===== config.mk =====
export PLATFORM = ihp-sg13g2
export DESIGN_NAME = tcdm_rr_port_arbiter
export DESIGN_NICKNAME = d
export VERILOG_FILES = /design/src/rtl/tcdm_arb_pkg.sv /design/src/rtl/tcdm_arb_id_fifo.sv /design/src/rtl/tcdm_rr_port_arbiter.sv
export SDC_FILE = /design/constraint.sdc
export NUM_CORES = 1
export LEC_CHECK = 0
export ABC_CLOCK_PERIOD_IN_PS = 1510
export CAP_MARGIN = 20
export CORE_MARGIN = 30
export CORE_UTILIZATION = 45
export DETAILED_ROUTE_END_ITERATION = 8
export DONT_BUFFER_PORTS = 1
export GPL_TIMING_DRIVEN = 0
export HOLD_SLACK_MARGIN = 0.1
export PLACE_DENSITY = 0.64
export RECOVER_POWER = 25
export SYNTH_ARGS = -nofsm -noshare
export SYNTH_HDL_FRONTEND = slang
export SYNTH_HIERARCHICAL = 1
export SYNTH_SLANG_ARGS = --single-unit

===== constraint.sdc =====
create_clock -name clk_i -period 1.51 [get_ports clk_i]
set_input_delay 0.2265 -clock clk_i [delete_from_list [all_inputs] [get_ports clk_i]]
set_output_delay 0.2265 -clock clk_i [all_outputs]
set_load 0.02 [all_outputs]

===== src/rtl/tcdm_arb_pkg.sv =====
`default_nettype none
// ============================================================================
//  Module  : tcdm_arb_pkg
//  Purpose : Shared helpers and constants for the TCDM round-robin arbiter.
//            - id_width() : bits needed to carry a master index (>= 1)
//            - TCDM_READ / TCDM_WRITE : encoding of the TCDM wen field
//  Ports   : none (package)
//  Rev     : 1.0  initial release
// ============================================================================
package tcdm_arb_pkg;

  localparam logic TCDM_READ  = 1'b1;
  localparam logic TCDM_WRITE = 1'b0;

  // A single-master configuration still needs one ID bit to keep widths legal.
  function automatic int unsigned id_width(input int unsigned num_mst);
    return (num_mst > 1) ? $clog2(num_mst) : 1;
  endfunction

endpackage
`default_nettype wire


===== src/rtl/tcdm_arb_id_fifo.sv =====
`default_nettype none
// ============================================================================
//  Module  : tcdm_arb_id_fifo
//  Purpose : In-order FIFO holding the master ID of every in-flight request.
//            Circular buffer with wrap-around read/write pointers, so DEPTH
//            need not be a power of two.
//  Ports   : clk_i, rst_ni (sync, active low)
//            push, data_in      : enqueue an ID (ignored when full)
//            pop                : dequeue head (ignored when empty)
//            head               : ID at the head of the queue
//            full, empty, count : occupancy status
//  Rev     : 1.0  initial release
// ============================================================================
module tcdm_arb_id_fifo #(
  parameter int unsigned DEPTH = 4,
  parameter int unsigned WIDTH = 2,
  localparam int unsigned CNT_W = $clog2(DEPTH + 1),
  localparam int unsigned PTR_W = (DEPTH > 1) ? $clog2(DEPTH) : 1
) (
  input  logic             clk_i,
  input  logic             rst_ni,
  input  logic             push,
  input  logic             pop,
  input  logic [WIDTH-1:0] data_in,
  output logic [WIDTH-1:0] head,
  output logic             full,
  output logic             empty,
  output logic [CNT_W-1:0] count
);

  logic [WIDTH-1:0] r_mem [DEPTH];
  logic [PTR_W-1:0] r_wr_ptr;
  logic [PTR_W-1:0] r_rd_ptr;
  logic [CNT_W-1:0] r_count;
  logic             w_do_push;
  logic             w_do_pop;

  assign full      = (r_count == CNT_W'(DEPTH));
  assign empty     = (r_count == '0);
  assign count     = r_count;
  assign head      = r_mem[r_rd_ptr];
  assign w_do_push = push & ~full;
  assign w_do_pop  = pop & ~empty;

  always_ff @(posedge clk_i) begin
    if (!rst_ni) begin
      r_wr_ptr <= '0;
      r_rd_ptr <= '0;
      r_count  <= '0;
    end else begin
      if (w_do_push) begin
        r_wr_ptr <= (r_wr_ptr == PTR_W'(DEPTH - 1)) ? '0 : r_wr_ptr + 1'b1;
      end
      if (w_do_pop) begin
        r_rd_ptr <= (r_rd_ptr == PTR_W'(DEPTH - 1)) ? '0 : r_rd_ptr + 1'b1;
      end
      case ({w_do_push, w_do_pop})
        2'b10:   r_count <= r_count + 1'b1;
        2'b01:   r_count <= r_count - 1'b1;
        default: r_count <= r_count;
      endcase
    end
  end

  // Storage needs no reset: entries are only read once written.
  always_ff @(posedge clk_i) begin
    if (w_do_push) begin
      r_mem[r_wr_ptr] <= data_in;
    end
  end

endmodule
`default_nettype wire


===== src/rtl/tcdm_rr_port_arbiter.sv =====
`default_nettype none
// ============================================================================
//  Module  : tcdm_rr_port_arbiter
//  Purpose : Shares one TCDM slave port among NUM_MST masters with
//            round-robin arbitration. Granted master IDs are queued in order
//            and each slave response is routed back to the queue head.
//  Ports   : clk_i, rst_ni (sync, active low)
//            mst_*  : per-master TCDM request / grant / response
//            slv_*  : single TCDM port towards memory
//            outstanding_o : in-flight request count
//            err_o         : sticky, response arrived with no request pending
//  Rev     : 1.0  initial release
// ============================================================================
module tcdm_rr_port_arbiter
  import tcdm_arb_pkg::*;
#(
  parameter int unsigned NUM_MST   = 4,
  parameter int unsigned MAX_OUTST = 4,
  parameter int unsigned ADDR_W    = 32,
  parameter int unsigned DATA_W    = 32,
  localparam int unsigned ID_W  = id_width(NUM_MST),
  localparam int unsigned BE_W  = DATA_W / 8,
  localparam int unsigned CNT_W = $clog2(MAX_OUTST + 1)
) (
  input  logic                           clk_i,
  input  logic                           rst_ni,
  input  logic [NUM_MST-1:0]             mst_req_i,
  output logic [NUM_MST-1:0]             mst_gnt_o,
  input  logic [NUM_MST-1:0][ADDR_W-1:0] mst_add_i,
  input  logic [NUM_MST-1:0]             mst_wen_i,
  input  logic [NUM_MST-1:0][BE_W-1:0]   mst_be_i,
  input  logic [NUM_MST-1:0][DATA_W-1:0] mst_data_i,
  output logic [NUM_MST-1:0][DATA_W-1:0] mst_r_data_o,
  output logic [NUM_MST-1:0]             mst_r_valid_o,
  output logic                           slv_req_o,
  input  logic                           slv_gnt_i,
  output logic [ADDR_W-1:0]              slv_add_o,
  output logic                           slv_wen_o,
  output logic [BE_W-1:0]                slv_be_o,
  output logic [DATA_W-1:0]              slv_data_o,
  input  logic [DATA_W-1:0]              slv_r_data_i,
  input  logic                           slv_r_valid_i,
  output logic [CNT_W-1:0]               outstanding_o,
  output logic                           err_o
);

  logic [ID_W-1:0]  r_ptr;
  logic             r_err;
  logic [ID_W-1:0]  w_sel;
  logic [ID_W-1:0]  w_idx;
  logic             w_any;
  logic             w_hs;
  logic             w_pop;
  logic             w_full;
  logic             w_empty;
  logic [ID_W-1:0]  w_head;
  logic [CNT_W-1:0] w_count;

  // Round-robin scan starting at r_ptr; first requester wins.
  always_comb begin
    w_sel = '0;
    w_idx = '0;
    w_any = 1'b0;
    for (int unsigned k = 0; k < NUM_MST; k++) begin
      w_idx = ID_W'((32'(r_ptr) + k) % NUM_MST);
      if (!w_any && mst_req_i[w_idx]) begin
        w_sel = w_idx;
        w_any = 1'b1;
      end
    end
  end

  // Full blocks the request even if a pop lands this cycle, so r_valid never
  // reaches slv_req_o combinationally.
  assign slv_req_o = rst_ni & w_any & ~w_full;
  assign w_hs      = slv_req_o & slv_gnt_i;
  assign w_pop     = rst_ni & slv_r_valid_i & ~w_empty;

  always_comb begin
    mst_gnt_o  = '0;
    slv_add_o  = '0;
    slv_wen_o  = 1'b0;
    slv_be_o   = '0;
    slv_data_o = '0;
    if (w_hs) begin
      mst_gnt_o[w_sel] = 1'b1;
    end
    if (w_any) begin
      slv_add_o  = mst_add_i[w_sel];
      slv_wen_o  = mst_wen_i[w_sel];
      slv_be_o   = mst_be_i[w_sel];
      slv_data_o = mst_data_i[w_sel];
    end
  end

  always_comb begin
    mst_r_valid_o = '0;
    mst_r_data_o  = '0;
    if (w_pop) begin
      mst_r_valid_o[w_head] = 1'b1;
      mst_r_data_o[w_head]  = slv_r_data_i;
    end
  end

  always_ff @(posedge clk_i) begin
    if (!rst_ni) begin
      r_ptr <= '0;
      r_err <= 1'b0;
    end else begin
      if (w_hs) begin
        r_ptr <= (w_sel == ID_W'(NUM_MST - 1)) ? '0 : w_sel + 1'b1;
      end
      if (slv_r_valid_i && w_empty) begin
        r_err <= 1'b1;
      end
    end
  end

  tcdm_arb_id_fifo #(
    .DEPTH (MAX_OUTST),
    .WIDTH (ID_W)
  ) u_id_fifo (
    .clk_i   (clk_i),
    .rst_ni  (rst_ni),
    .push    (w_hs),
    .pop     (w_pop),
    .data_in (w_sel),
    .head    (w_head),
    .full    (w_full),
    .empty   (w_empty),
    .count   (w_count)
  );

  assign outstanding_o = w_count;
  assign err_o         = r_err;

endmodule
`default_nettype wire


# ---- Yosys cells after proc, flatten, opt, wreduce, memory -nomap -nowiden
# Memories as Yosys holds them, arrays and structs flattened. A register that Yosys moved wholly into a read port is not among the register bits.
# Cells that the tools add are included.
dict set report totals {
  output_inout_bits 210
  mem_bits_ro 0
  latchBits 0
  word_cells 94
  mem_bits_rw 8
  regBits 10
  memories 1
  input_bits 316
}
# memory words width read_ports rd_ports_with_merged_regs write_ports line_no
set mem_list {}
lappend mem_list {u_id_fifo.r_mem 4 2 1 1 1 tcdm_arb_id_fifo.sv:31} ;# logic [WIDTH-1:0] r_mem [DEPTH];
dict set report classes {
  shift 0
  n_reduce_logical 11
  bitwise_logic 10
  n_addsub 8
  muxes 45
  multipliers 0
  n_div 0
  eq_ne 6
  order_cmp 8
}
# op count
set ops {}
lappend ops {{$mux 32} 5}
lappend ops {{$and 128x128->128} 1}
lappend ops {{$bmux 32 s2} 2}
lappend ops {{$mux 128} 1}
lappend ops {{$demux 32 s2} 1}
lappend ops {{$lt 2x3->1 const B} 6}
lappend ops {{$mux 2} 9}
lappend ops {{$mux 4} 4}
lappend ops {{$mux 1} 14}
lappend ops {{$bmux 1 s2} 5}
lappend ops {{$add 2x1->2 const B} 4}
lappend ops {{$bmux 4 s2} 1}
lappend ops {{$eq 2x2->1 const B} 4}
lappend ops {{$and 1x1->1} 7}
lappend ops {{$logic_and 1x1->1} 6}
lappend ops {{$pmux 3 s2} 1}
lappend ops {{$add 2x2->2 const B} 2}
lappend ops {{$demux 1 s2} 2}
lappend ops {{$ge 2x1->1 const B} 2}
lappend ops {{$add 3x1->3 const B} 1}
lappend ops {{$eq 3x3->1 const B} 1}
lappend ops {{$logic_not 1->1} 3}
lappend ops {{$logic_not 3->1} 1}
lappend ops {{$sub 3x1->3 const B} 1}
lappend ops {{3 further kinds} 4}

# ---- Depth between registers and ports, before layout
# Gate-level depths: netlist (run 1).
dict set report depth {
  depth_word 18
  mapped_depth 11
  ltp_nobuf 10
}

# ---- Hierarchy
# Netlist (run 1), hierarchy kept.
# mod area_each_um2 cells_per_inst n_inst seq_area_each_um2
set modules_own_cells {}
lappend modules_own_cells {tcdm_rr_port_arbiter 7551.5 603 1 147.0}
lappend modules_own_cells {tcdm_arb_id_fifo 1571.3 79 1 832.8}

# ---- Worst setup path before layout (run 1)
# Ideal clock, no wire load.
dict set report synth_timing {
  kind {register to register}
  from {reg u_id_fifo.r_count[0] (netlist: u_id_fifo/count[0])}
  to {mem u_id_fifo.r_mem[0][0]}
  arrival_ns 1.477
  path_buffers 1
  synth_period_minus_slack_ns 1.600
  path_stages_with_launch 11
  setup_slack_ns -0.090
  setup_ns 0.123
  t_required_ns 1.387
  cell_sequence {dfrbpq_1 buf_8 nand2b_1 nor2_1 nand2b_1 a21oi_1 nand2_1 inv_1 o21ai_1 nor3_1 mux2_2}
}
dict set report synth_via {
  elab_chain_cells 7
}
# element line_no
set synth_rtl {}
lappend synth_rtl {{from (decl)} tcdm_arb_id_fifo.sv:34} ;# logic [CNT_W-1:0] r_count;
lappend synth_rtl {{from (signal assigned)} tcdm_arb_id_fifo.sv:58} ;# 2'b10: r_count <= r_count + 1'b1;
lappend synth_rtl {{from (signal assigned)} tcdm_arb_id_fifo.sv:59} ;# 2'b01: r_count <= r_count - 1'b1;
lappend synth_rtl {{from (signal assigned)} tcdm_arb_id_fifo.sv:60} ;# default: r_count <= r_count;
lappend synth_rtl {{$eq 3x3->1} tcdm_arb_id_fifo.sv:38} ;# assign full = (r_count == CNT_W'(DEPTH));
lappend synth_rtl {{named net w_full} tcdm_rr_port_arbiter.sv:54} ;# logic w_full;
lappend synth_rtl {{$not 1->1} tcdm_rr_port_arbiter.sv:75} ;# assign slv_req_o = rst_ni & w_any & ~w_full;
lappend synth_rtl {{$and 1x1->1} tcdm_rr_port_arbiter.sv:75}
lappend synth_rtl {{named net slv_req_o} tcdm_rr_port_arbiter.sv:35} ;# output logic slv_req_o,
lappend synth_rtl {{$and 1x1->1} tcdm_rr_port_arbiter.sv:76} ;# assign w_hs = slv_req_o & slv_gnt_i;
lappend synth_rtl {{named net w_hs} tcdm_rr_port_arbiter.sv:52} ;# logic w_hs;
lappend synth_rtl {{$and 1x1->1} tcdm_arb_id_fifo.sv:42} ;# assign w_do_push = push & ~full;
lappend synth_rtl {{$mux 1} tcdm_arb_id_fifo.sv:67} ;# if (w_do_push) begin
lappend synth_rtl {{$mux 1 (implied by the code)} tcdm_arb_id_fifo.sv:68} ;# r_mem[r_wr_ptr] <= data_in;
lappend synth_rtl {{to (decl)} tcdm_arb_id_fifo.sv:31}
# The timed path passes the listed nets, and every way through them passes these cells.

# ---- Worst setup path after layout (run 1)
dict set report layout_timing {
  from {reg r_ptr[1]}
  to {out slv_be_o[2]}
}
dict set report layout_via {
  elab_chain_cells 15
  word_cells_on_any_way 28
  cone_classes {add/sub: 3; mux: 19; reduce/logical: 6}
}
# element line_no
set layout_rtl {}
lappend layout_rtl {{from (decl)} tcdm_rr_port_arbiter.sv:47} ;# logic [ID_W-1:0] r_ptr;
lappend layout_rtl {{from (signal assigned)} tcdm_rr_port_arbiter.sv:111} ;# r_ptr <= (w_sel == ID_W'(NUM_MST - 1)) ? '0 : w_sel + 1'b1;
lappend layout_rtl {{parallel branches: the longest is 14 deep, another holds $add 2x1->2} --}
lappend layout_rtl {{$mux 4 *} tcdm_rr_port_arbiter.sv:88} ;# if (w_any) begin
lappend layout_rtl {{to (decl)} tcdm_rr_port_arbiter.sv:39} ;# output logic [BE_W-1:0] slv_be_o,
# Every way passes the cells marked *. The select of a mux whose other input is x is not followed.

==> flow_summary.json, run 1 <==
{
  "layoutNonFillerInstCount": 873,
  "place_inst": 783,
  "outcome": "finished with violations",
  "drt_wl_total_mm": 49.38,
  "fmax_mhz": 538.5,
  "avgSynthCellArea_um2": 13.38,
  "post-route-period-util_pct": 123.0,
  "cts_sinks": 20,
  "cp-end-kind": "primary output",
  "clockPowerShare_pct": 11.6,
  "syn-cell-area_mm2": 0.009123,
  "min_path_type": "input port to register",
  "num_vias": 6844,
  "hold_depth": 1,
  "drt_iter0_drc": 877,
  "max_slew_margin_pct": 78.86,
  "combPwrFrac_pct": 63.9,
  "grt_pass1_vias": 6311,
  "vias_per_cell": 7.840,
  "path_class": "register to primary output",
  "pwr-share-seq_pct": 24.4,
  "seqCellArea_um2": 988.8,
  "yosys.area.top_type": "mux2_1",
  "drcViolationCount": 0,
  "htreeDepth": 2,
  "ys_types": 33,
  "p_per_area_mw_per_mm2": 246.1,
  "rsz0062_at_grt": "true",
  "taps": 0,
  "critPathArrivalTime_ps": 1630,
  "grt_usage_pct": 14.60,
  "cts_root_buf": "buf_8",
  "startpoint_type": "register",
  "num_rows": 37,
  "dr.pass1.iters": 4,
  "grt_pass1_wl_mm": 63.83,
  "worst-slew-pin-transition_ps": 530.0,
  "gp_congestion": 0.7752,
  "reg2reg_setup_slack_ps": -190,
  "synthFlopType": "dfrbpq_1",
  "clock_latency_ps": 140,
  "pin_count": 526,
  "ys_top_cells_by_area": "mux2_1 (15%), and2_1 (13%), a221oi_1 (11%)",
  "cts_tree": "done",
  "worstRegToRegCells": 13,
  "multi_input_area_mm2": 0.007229,
  "cp_max_fo": 8,
  "worstHoldStart": "rst_ni",
  "setup_viol": 213,
  "finalHoldViolations": 0,
  "regToRegEndpoint": "u_id_fifo/r_mem[0][1]",
  "min_period_ps": 1857,
  "violations": "negative setup slack",
  "ys_warn_count": 4,
  "ys_ff_latch": 20,
  "r2r_start": "u_id_fifo/count[2]",
  "place_ws_ps": -918.5,
  "clock_path_buffers": 2,
  "swShare_pct": 34.94,
  "synthesis.instances": 682,
  "netlist.area_leader.share_pct": 14.72,
  "fin_nets": 1191,
  "coreArea_mm2": 0.01987,
  "cts_made_buffers": 5,
  "port_buffers": 0,
  "drtAntennaViolNets": 0,
  "drv_cap": 0,
  "p_sw_mw": 1.162,
  "grt-ovfl-total": 0,
  "die_height_um": 202.4,
  "drive_above_1_share_pct": 45.59,
  "min_to": "err_o",
  "fill_cells": 848,
  "required_ps": 1280,
  "cts_hold_buffers": 0,
  "area_growth_pct": 48.15,
  "post-route-util_pct": 68.02,
  "ir_drop_mv": 2.683,
  "yosysMostFrequentCell": "and2_1",
  "clk_pin_slew_ps": 30,
  "dieArea_mm2": 0.04096,
  "yosysSeqAreaShare_pct": 10.74,
  "intPower_mw": 2.163,
  "grt_max_degree": 11,
  "layout_setup_ws_ps": -346.9,
  "drv_fanout": 0,
  "die_w_um": 202.4,
  "initial_core_util_pct": 45.91,
  "leakage_nw": 588.7,
  "antenna_found_initial": 0,
  "diodes": 0,
  "synth_common_cells": "and2_1 (129), mux2_1 (74), o21ai_1 (74), a221oi_1 (72)",
  "skew_ps": 3.311,
  "drv_slew": 0,
  "post_drt_wl_per_cell_um": 56.57,
  "dp_hpwl_mm": 39.55
}
-- state kept, by name (all words and copies together), names as in the netlist, named ones only --
register            cells
u_id_fifo/r_mem         8
u_id_fifo/count         3
r_ptr                   2
u_id_fifo/r_rd_ptr      2
u_id_fifo/r_wr_ptr      2
err_o                   1
-- logic make-up (layout without fill, tap and decap cells) --
group / count (synthesis) / count (layout) / synth area share, %
XOR/XNOR: 6 / 6 / 0.9547
other: 2 / 20 / 0.1591
flip-flops: 20 / 20 / 10.74
buffers and inverters: 101 / 274 / 14.76
AND/OR/NAND/NOR: 249 / 249 / 27.61
AO/OA/AOI/OAI: 224 / 224 / 29.36
multiplexers: 80 / 80 / 16.43
-- per-stage QoR --
stage / power, mW / hold slack (ps) / setup TNS (ps) / instance area (um2)
final: 3.326 / 170.4 / -35470 / 13520
after global routing: 3.451 / 165.2 / -52230 / 13520
after CTS: 3.246 / 173.4 / -31750 / 13120
after detailed placement: 2.384 / 314.0 / -80710 / 9863
after global placement: 2.270 / 308.4 / -15100 / 9261
after floorplan: 2.018 / 298.5 / 0 / 9261
-- critical path, cell delays in order (launching register included) --
cell      delay, ps
dfrbpq_2        200
buf_1            70
buf_1            80
a21o_1          100
buf_8           100
buf_4            90
buf_4           110
buf_8            90
buf_8            80
nand3b_1         80
a221oi_1        290
a21o_2          200
-- power groups by stage --
stage | clock network [mW] | registers, mW | logic, mW
6_report | 0.387 | 0.813 | 2.13
5_1_grt | 0.408 | 0.817 | 2.23
4_1_cts | 0.383 | 0.811 | 2.05
3_5_place_dp | 0 | 0.815 | 1.57
3_3_place_gp | 0 | 0.813 | 1.46
2_1_floorplan | 0 | 0.808 | 1.21
-- worst max-delay path by stage --
stage,slack [ps],start,endpoint
final,-350,r_ptr[1],slv_be_o[2]
after global routing,-420,r_ptr[1],slv_be_o[2]
after CTS,-320,r_ptr[1],slv_data_o[28]
after detailed placement,-920,r_ptr[0],slv_data_o[6]
after global placement,-240,u_id_fifo/count[0],u_id_fifo/r_mem[2][0]
after floorplan,50,u_id_fifo/count[0],u_id_fifo/r_mem[0][0]
-- metal layers --
metal	up-vias	wire length, um	track usage (%)
Metal1	2900	-	-
Metal2	3404	24250	36.29
Metal3	530	21120	21.98
Metal4	10	3947	1.894
Metal5	-	69	0
-- cells in the final DEF (no fill, tap or decap), types with 6 or more instances in the layout --
master and count:
and2_2 129, buf_1 99, mux2_1 74, o21ai_1 74, a221oi_1 72, nand3b_1 70
a21o_2 69, buf_8 59, buf_16 53, buf_2 41, tiehi 20, dfrbpq_1 15
buf_4 12, nor2_1 11, inv_1 7, nor3_2 7, a21oi_1 6
-- layout make-up --
class                      instances  area share, %
inverter                          10         0.6847
multi-input combinational        559          53.48
buffer                            80          10.24
sequential                        20          7.316
clock buffer                       5         0.8726
timing repair buffer             179          26.33
tie                               20          1.074
-- repair_timing --
action / 4_1_cts / 5_1_grt
setup buffers: 84 / 27
endpoints found under the setup margin: 221 / 216
pin swaps: 187 / 96
resized for setup: 449 / 69
(Power assumes the default switching activity.)
==> inputs of run 2 (changes only) <==
--- a/config.mk
+++ b/config.mk
@@ -5,7 +5,7 @@
 export SDC_FILE = /design/constraint.sdc
 export NUM_CORES = 1
 export LEC_CHECK = 0
-export ABC_CLOCK_PERIOD_IN_PS = 1510
+export ABC_CLOCK_PERIOD_IN_PS = 1700
 export CAP_MARGIN = 20
 export CORE_MARGIN = 30
 export CORE_UTILIZATION = 45
@@ -13,9 +13,8 @@
 export DONT_BUFFER_PORTS = 1
 export GPL_TIMING_DRIVEN = 0
 export HOLD_SLACK_MARGIN = 0.1
-export PLACE_DENSITY = 0.64
+export PLACE_DENSITY = 0.66
 export RECOVER_POWER = 25
 export SYNTH_ARGS = -nofsm -noshare
 export SYNTH_HDL_FRONTEND = slang
-export SYNTH_HIERARCHICAL = 1
 export SYNTH_SLANG_ARGS = --single-unit
==> constraint.sdc (replaced) <==
create_clock -name clk_i -period 1.7 [get_ports clk_i]
set_input_delay 0.255 -clock clk_i [delete_from_list [all_inputs] [get_ports clk_i]]
set_output_delay 0.255 -clock clk_i [all_outputs]
set_load 0.02 [all_outputs]
==> run 2 against run 1 <==
The flow still finishes with violations (negative setup slack). Total power fell by 13%. Die area decreased by 16%. Sequential power down 8.2%. Area after synthesis decreased by 22%. Utilization shrank 0.67 points. Via count is 7.3% lower. Critical path type unchanged. Largest cell class unchanged. Largest power group unchanged.
==> flow_summary.json, run 2 <==
{
  "layout_setup_ws_ps": -143.7,
  "regMostFlops": "u_id_fifo.r_mem",
  "ir_drop_mv": 4.251,
  "netlist.area_leader.share_pct": 35.62,
  "drv_slew": 0,
  "post-route-period-util_pct": 108.5,
  "port_buffers": 0,
  "p_sw_mw": 1.137,
  "yosys.area.top_type": "nand3_1",
  "ys_top_cells_by_area": "nand3_1 (36%), and2_1 (17%), dfrbpq_1 (14%)",
  "min_path_type": "input port to register",
  "finalHoldViolations": 0,
  "pwr-share-seq_pct": 25.9,
  "drive_above_1_share_pct": 27.25,
  "cts_tree": "done",
  "leakage_nw": 435.9,
  "clock_path_buffers": 2,
  "clk_pin_slew_ps": 40,
  "hold_slack_ps": 157.7,
  "antenna_found_initial": 0,
  "route.metal4.wl_mm": 3.432,
  "coreArea_mm2": 0.01563,
  "syn-cell-area_mm2": 0.007105,
  "cts_made_buffers": 5,
  "cp-end-kind": "primary output",
  "required_ps": 1440,
  "min_period_ps": 1844,
  "intPower_mw": 1.747,
  "grt_usage_pct": 15.82,
  "largest_reg_flops": 8,
  "yosysSeqAreaShare_pct": 13.79,
  "num_rows": 33,
  "critPathArrivalTime_ps": 1590,
  "drt_wl_total_mm": 44.40,
  "place_inst": 758,
  "dr.pass1.iters": 5,
  "combPwrFrac_pct": 66.8,
  "ys_types": 33,
  "post-route-util_pct": 67.34,
  "skew_ps": 1.130,
  "cp_max_fo": 8,
  "cts_sinks": 20,
  "startpoint_type": "register",
  "post_drt_wl_per_cell_um": 55.49,
  "synth_common_cells": "nand3_1 (279), and2_1 (130), nand4_1 (69), buf_2 (48), buf_1 (30)",
  "rsz0062_at_grt": "true",
  "metal3_length_mm": 20.59,
  "grt_pass1_vias": 5750,
  "drcViolationCount": 0,
  "clock_latency_ps": 190,
  "gp_congestion": 0.8378,
  "swShare_pct": 39.43,
  "drtAntennaViolNets": 0,
  "cts_root_buf": "buf_4",
  "p_per_area_mw_per_mm2": 274.1,
  "die_height_um": 185.7,
  "yosysMostFrequentCell": "nand3_1",
  "worst-slew-pin-transition_ps": 478.9,
  "ys_warn_count": 1,
  "fill_cells": 763,
  "drt_iter0_drc": 771,
  "drv_cap": 0,
  "pin_count": 526,
  "die_w_um": 185.7,
  "outcome": "finished with violations",
  "grt-ovfl-total": 0,
  "final_common_cell": "nand3_1",
  "taps": 0,
  "dp_hpwl_mm": 38.44,
  "grt_max_degree": 9,
  "synthFlopType": "dfrbpq_1",
  "fin_nets": 1118,
  "num_vias": 6347,
  "wl_metal2_mm": 20.18,
  "design_area_mm2": 0.01052,
  "cts_hold_buffers": 0,
  "vias_per_cell": 7.934,
  "max_slew_margin_pct": 80.90,
  "htreeDepth": 2,
  "grt_pass1_wl_mm": 57.23,
  "violations": "negative setup slack",
  "diodes": 0,
  "avgSynthCellArea_um2": 10.72,
  "setup_viol": 153,
  "path_class": "register to primary output",
  "drv_fanout": 0,
  "initial_core_util_pct": 45.47,
  "ys_ff_latch": 20,
  "mostFrequentLayoutCells": "nand3_1 (279), and2_1 (80), nand4_1 (69)",
  "area_growth_pct": 48.11,
  "clockPowerShare_pct": 7.4,
  "layoutNonFillerInstCount": 800,
  "synthesis.instances": 663,
  "fmax_mhz": 542.4,
  "placed_area_mm2": 0.007795,
  "dieArea_mm2": 0.03447
}
==> run 2: final cells by class <==
| cell class | instances | area (um2) | area share (%) |
|---|---|---|---|
| multi-input combinational | 553 | 5470 | 51.98 |
| clock buffer | 5 | 72.58 | 0.6897 |
| timing repair buffer | 120 | 2442 | 23.21 |
| buffer | 76 | 1375 | 13.07 |
| inverter | 6 | 36.29 | 0.3448 |
| tie | 20 | 145.2 | 1.379 |
| sequential | 20 | 981.6 | 9.328 |
==> run 2: worst paths after layout <==
kind / startpoint / end / slack (ps) / cells past startpoint
worst min-delay path: rst_ni / r_ptr[1] / 160 / 2
worst max-delay path: r_ptr[1] / slv_be_o[2] / -140 / 10
worst max register to register: u_id_fifo.count[0] / u_id_fifo.r_mem[2][1] / -10 / 8
worst min register to register: u_id_fifo.r_mem[0][0] / u_id_fifo.r_mem[0][0] / 320 / 1
==> run 2: cell families after synthesis <==
| kind of cell | count (synthesis) | share of synthesized area [%] |
|---|---|---|
| AND/OR/NAND/NOR | 519 | 68.05 |
| other | 1 | 0.1021 |
| multiplexers | 12 | 3.626 |
| XOR/XNOR | 4 | 0.8172 |
| buffers and inverters | 89 | 11.08 |
| AO/OA/AOI/OAI | 18 | 2.527 |
| flip-flops | 20 | 13.79 |
==> run 2: per-layer routing <==
| metal | global-route usage (%) | up-vias | part of all wire [%] |
|---|---|---|---|
| Metal5 | 0.04116 | - | 0.42 |
| Metal4 | 1.051 | 36 | 7.7 |
| Metal3 | 25.71 | 572 | 46 |
| Metal2 | 37.87 | 3070 | 45 |
| Metal1 | - | 2669 | - |
==> run 2: critical path, cell delays in order (launching register included) <==
cell,delay (ps)
dfrbpq_1,190
buf_8,90
nand2b_1,80
a21oi_2,70
or3_1,180
buf_8,100
buf_16,80
buf_16,70
buf_16,70
nand3_1,50
nand4_1,410
==> run 2: power by group through the flow <==
| stage | clock (mW) | combinational, mW | sequential [mW] |
|---|---|---|---|
| after global placement | 0 | 1.13 | 0.750 |
| after detailed placement | 0 | 1.24 | 0.754 |
| after floorplan | 0 | 0.872 | 0.742 |
| after global routing | 0.231 | 2.01 | 0.750 |
| after CTS | 0.218 | 1.67 | 0.750 |
| final | 0.212 | 1.93 | 0.746 |
==> run 2: timing repair <==
| action | CTS | global route |
|---|---|---|
| resized for setup | 247 | 97 |
| setup endpoints to repair | 178 | 174 |
| pin swaps | 86 | 78 |
| setup buffers | 24 | 21 |
| gates cloned | 0 | 0 |
==> run 2: stage by stage <==
stage,total power [mW],TNS (ps),setup slack [ps]
after global placement,1.881,-168.1,-49.71
after global routing,2.992,-24140,-200.9
after detailed placement,1.995,-20830,-497.4
after floorplan,1.614,0,257.3
final,2.884,-7663,-143.7
after CTS,2.636,-4089,-135.5
==> inputs of run 3 (changes only) <==
--- a/config.mk
+++ b/config.mk
@@ -5,6 +5,7 @@
 export SDC_FILE = /design/constraint.sdc
 export NUM_CORES = 1
 export LEC_CHECK = 0
+export ABC_AREA = 1
 export ABC_CLOCK_PERIOD_IN_PS = 1700
 export CAP_MARGIN = 20
 export CORE_MARGIN = 30
==> run 3 against run 2 <==
Utilization fell by 0.26 points. Final area rose by 27%. Critical endpoint is now slv_data_o[16]. Fmax fell by 14%. Clock-buffer cell count did not move. Total power rose to 2.7 times the previous value. The run still ends with negative setup slack unresolved. Sequential power rose by 6.6%. Sequential share of layout area fell by 2.0 points. Non-clock buffer count rose by 13. Global-route usage fell by 0.60 points.
==> flow_summary.json, run 3 <==
{
  "p_per_area_mw_per_mm2": 586.3,
  "fin_setup_tns_ps": -47570,
  "grt_pass1_wl_mm": 66.41,
  "startpoint_type": "register",
  "drtAntennaViolNets": 0,
  "drv_slew": 0,
  "num_vias": 7331,
  "regToRegEndpoint": "r_ptr[1]",
  "grt_max_degree": 9,
  "post_drt_wl_per_cell_um": 43.83,
  "drv_fanout": 0,
  "die_height_um": 202.3,
  "die_w_um": 202.3,
  "cts_root_buf": "buf_8",
  "dieArea_mm2": 0.04094,
  "coreArea_mm2": 0.01987,
  "fill_cells": 1031,
  "ir_drop_mv": 21.29,
  "clock_latency_ps": 140,
  "drcViolationCount": 0,
  "cp_max_fo": 8,
  "rsz0062_at_grt": "true",
  "hold_slack_ps": 241.1,
  "grt-ovfl-total": 0,
  "place_ws_ps": -1180,
  "clock_path_buffers": 2,
  "finalHoldViolations": 0,
  "ys_top_cells_by_area": "nand3_1 (21%), nand2_1 (20%), nor2_1 (18%)",
  "drt_wl_total_mm": 50.01,
  "placed_area_mm2": 0.009814,
  "layoutNonFillerInstCount": 1141,
  "taps": 0,
  "min_path_type": "input port to register",
  "path_class": "register to primary output",
  "dp_hpwl_mm": 42.16,
  "grt_usage_pct": 15.22,
  "grt_pass1_vias": 6870,
  "syn-cell-area_mm2": 0.009117,
  "place_inst": 1086,
  "cts_sinks": 20,
  "synthesis.instances": 990,
  "regMostFlops": "u_id_fifo.r_mem",
  "synth_common_cells": "nand2_1 (251), nor2_1 (229), nand3_1 (213), nor2b_1 (61), inv_1 (59)",
  "diodes": 0,
  "htreeDepth": 2,
  "gp_congestion": 0.7280,
  "netlist.area_leader.share_pct": 21.19,
  "drt_iter0_drc": 671,
  "mostFrequentLayoutCells": "nand3_1 (213), nor2_2 (175), nand2_1 (173)",
  "num_rows": 37,
  "min_period_ps": 2143,
  "reg2reg_setup_slack_ps": -220,
  "drv_cap": 0,
  "avgSynthCellArea_um2": 9.209,
  "outcome": "finished with violations",
  "skew_ps": 3.481,
  "largest_reg_flops": 8,
  "ys_ff_latch": 20,
  "r2r_start": "r_ptr[0]",
  "critPathArrivalTime_ps": 1890,
  "drive_above_1_share_pct": 44.70,
  "yosysMostFrequentCell": "nand2_1",
  "cts_tree": "done",
  "max_slew_margin_pct": 85.81,
  "final_common_cell": "nand3_1",
  "leakage_nw": 543.4,
  "ys_types": 26,
  "dr.pass1.iters": 4,
  "violations": "negative setup slack",
  "clk_pin_slew_ps": 30,
  "fmax_mhz": 466.7,
  "pin_count": 526,
  "design_area_mm2": 0.01333,
  "post-route-util_pct": 67.08,
  "cp-startpoint": "r_ptr[0]",
  "worstRegToRegCells": 21,
  "initial_core_util_pct": 45.88,
  "antenna_found_initial": 0,
  "cts_hold_buffers": 0,
  "worst-slew-pin-transition_ps": 355.8,
  "required_ps": 1440,
  "ys_warn_count": 1,
  "area_growth_pct": 46.21,
  "fin_nets": 1459,
  "synthFlopType": "dfrbpq_1",
  "vias_per_cell": 6.425,
  "post-route-period-util_pct": 126.0,
  "port_buffers": 0,
  "layout_setup_ws_ps": -442.8,
  "cts_made_buffers": 5,
  "cp-endpoint": "slv_data_o[16]",
  "yosysSeqAreaShare_pct": 10.75,
  "cp-end-kind": "primary output",
  "yosys.area.top_type": "nand3_1",
  "total_power_mw": 7.816,
  "setup_viol": 201
}
[run 3: power by group]
part	internal, mW	switching (mW)
combinational	3.13	3.56
clock	0.216	0.117
sequential	0.756	0.0391
[run 3: timing repair]
action | CTS | global route
setup buffers | 38 | 18
resized for setup | 468 | 110
endpoints found under the setup margin | 216 | 195
pin swaps | 94 | 60
cloned | 0 | 0
[run 3: kinds of logic (layout without fill, tap and decap cells)]
logic type,Yosys count,in the layout,share of synthesized area [%]
flip-flops,20,20,10.75
AO/OA/AOI/OAI,26,26,2.647
buffers and inverters,142,274,15.24
XOR/XNOR,3,3,0.4776
AND/OR/NAND/NOR,798,798,70.81
other,1,20,0.07960
[run 3: worst min-delay path by stage]
stage                                from                     to  depth (start not counted)
detailed placement  u_id_fifo.r_mem[0][0]  u_id_fifo.r_mem[0][0]                          2
finish                      slv_r_valid_i                  err_o                          2
floorplan           u_id_fifo.r_mem[0][0]  u_id_fifo.r_mem[0][0]                          2
global placement    u_id_fifo.r_mem[3][0]  u_id_fifo.r_mem[3][0]                          2
global route                slv_r_valid_i                  err_o                          2
CTS                         slv_r_valid_i                  err_o                          2
[run 3: final cells by class]
type,instances,area (um2),share of cell area (%)
Buffer,77,1410,10.58
Clock buffer,5,117.9,0.8847
Multi-Input combinational cell,827,7864,58.99
Timing Repair Buffer,132,2464,18.48
Tie cell,20,145.2,1.089
Sequential cell,20,983.4,7.377
Inverter,60,346.6,2.600
[run 3: worst max-delay path, cell delays in order (launching register included)]
cell	delay [ps]
dfrbpq_1	180
buf_8	80
buf_16	70
buf_16	70
xnor2_1	140
nand2_2	80
nand2_2	60
nor2_2	50
nand2_2	40
nand3_1	150
buf_8	130
nor2_2	60
buf_8	100
buf_16	70
buf_16	70
buf_16	70
buf_16	70
nand2_2	40
nand2_2	30
nor2_2	30
nor2b_2	150
[run 3: layer usage]
layer,wire (um),GRT usage [%]
Metal5,172,0
Metal4,4112,2.232
Metal3,21920,23.92
Metal2,23810,36.30
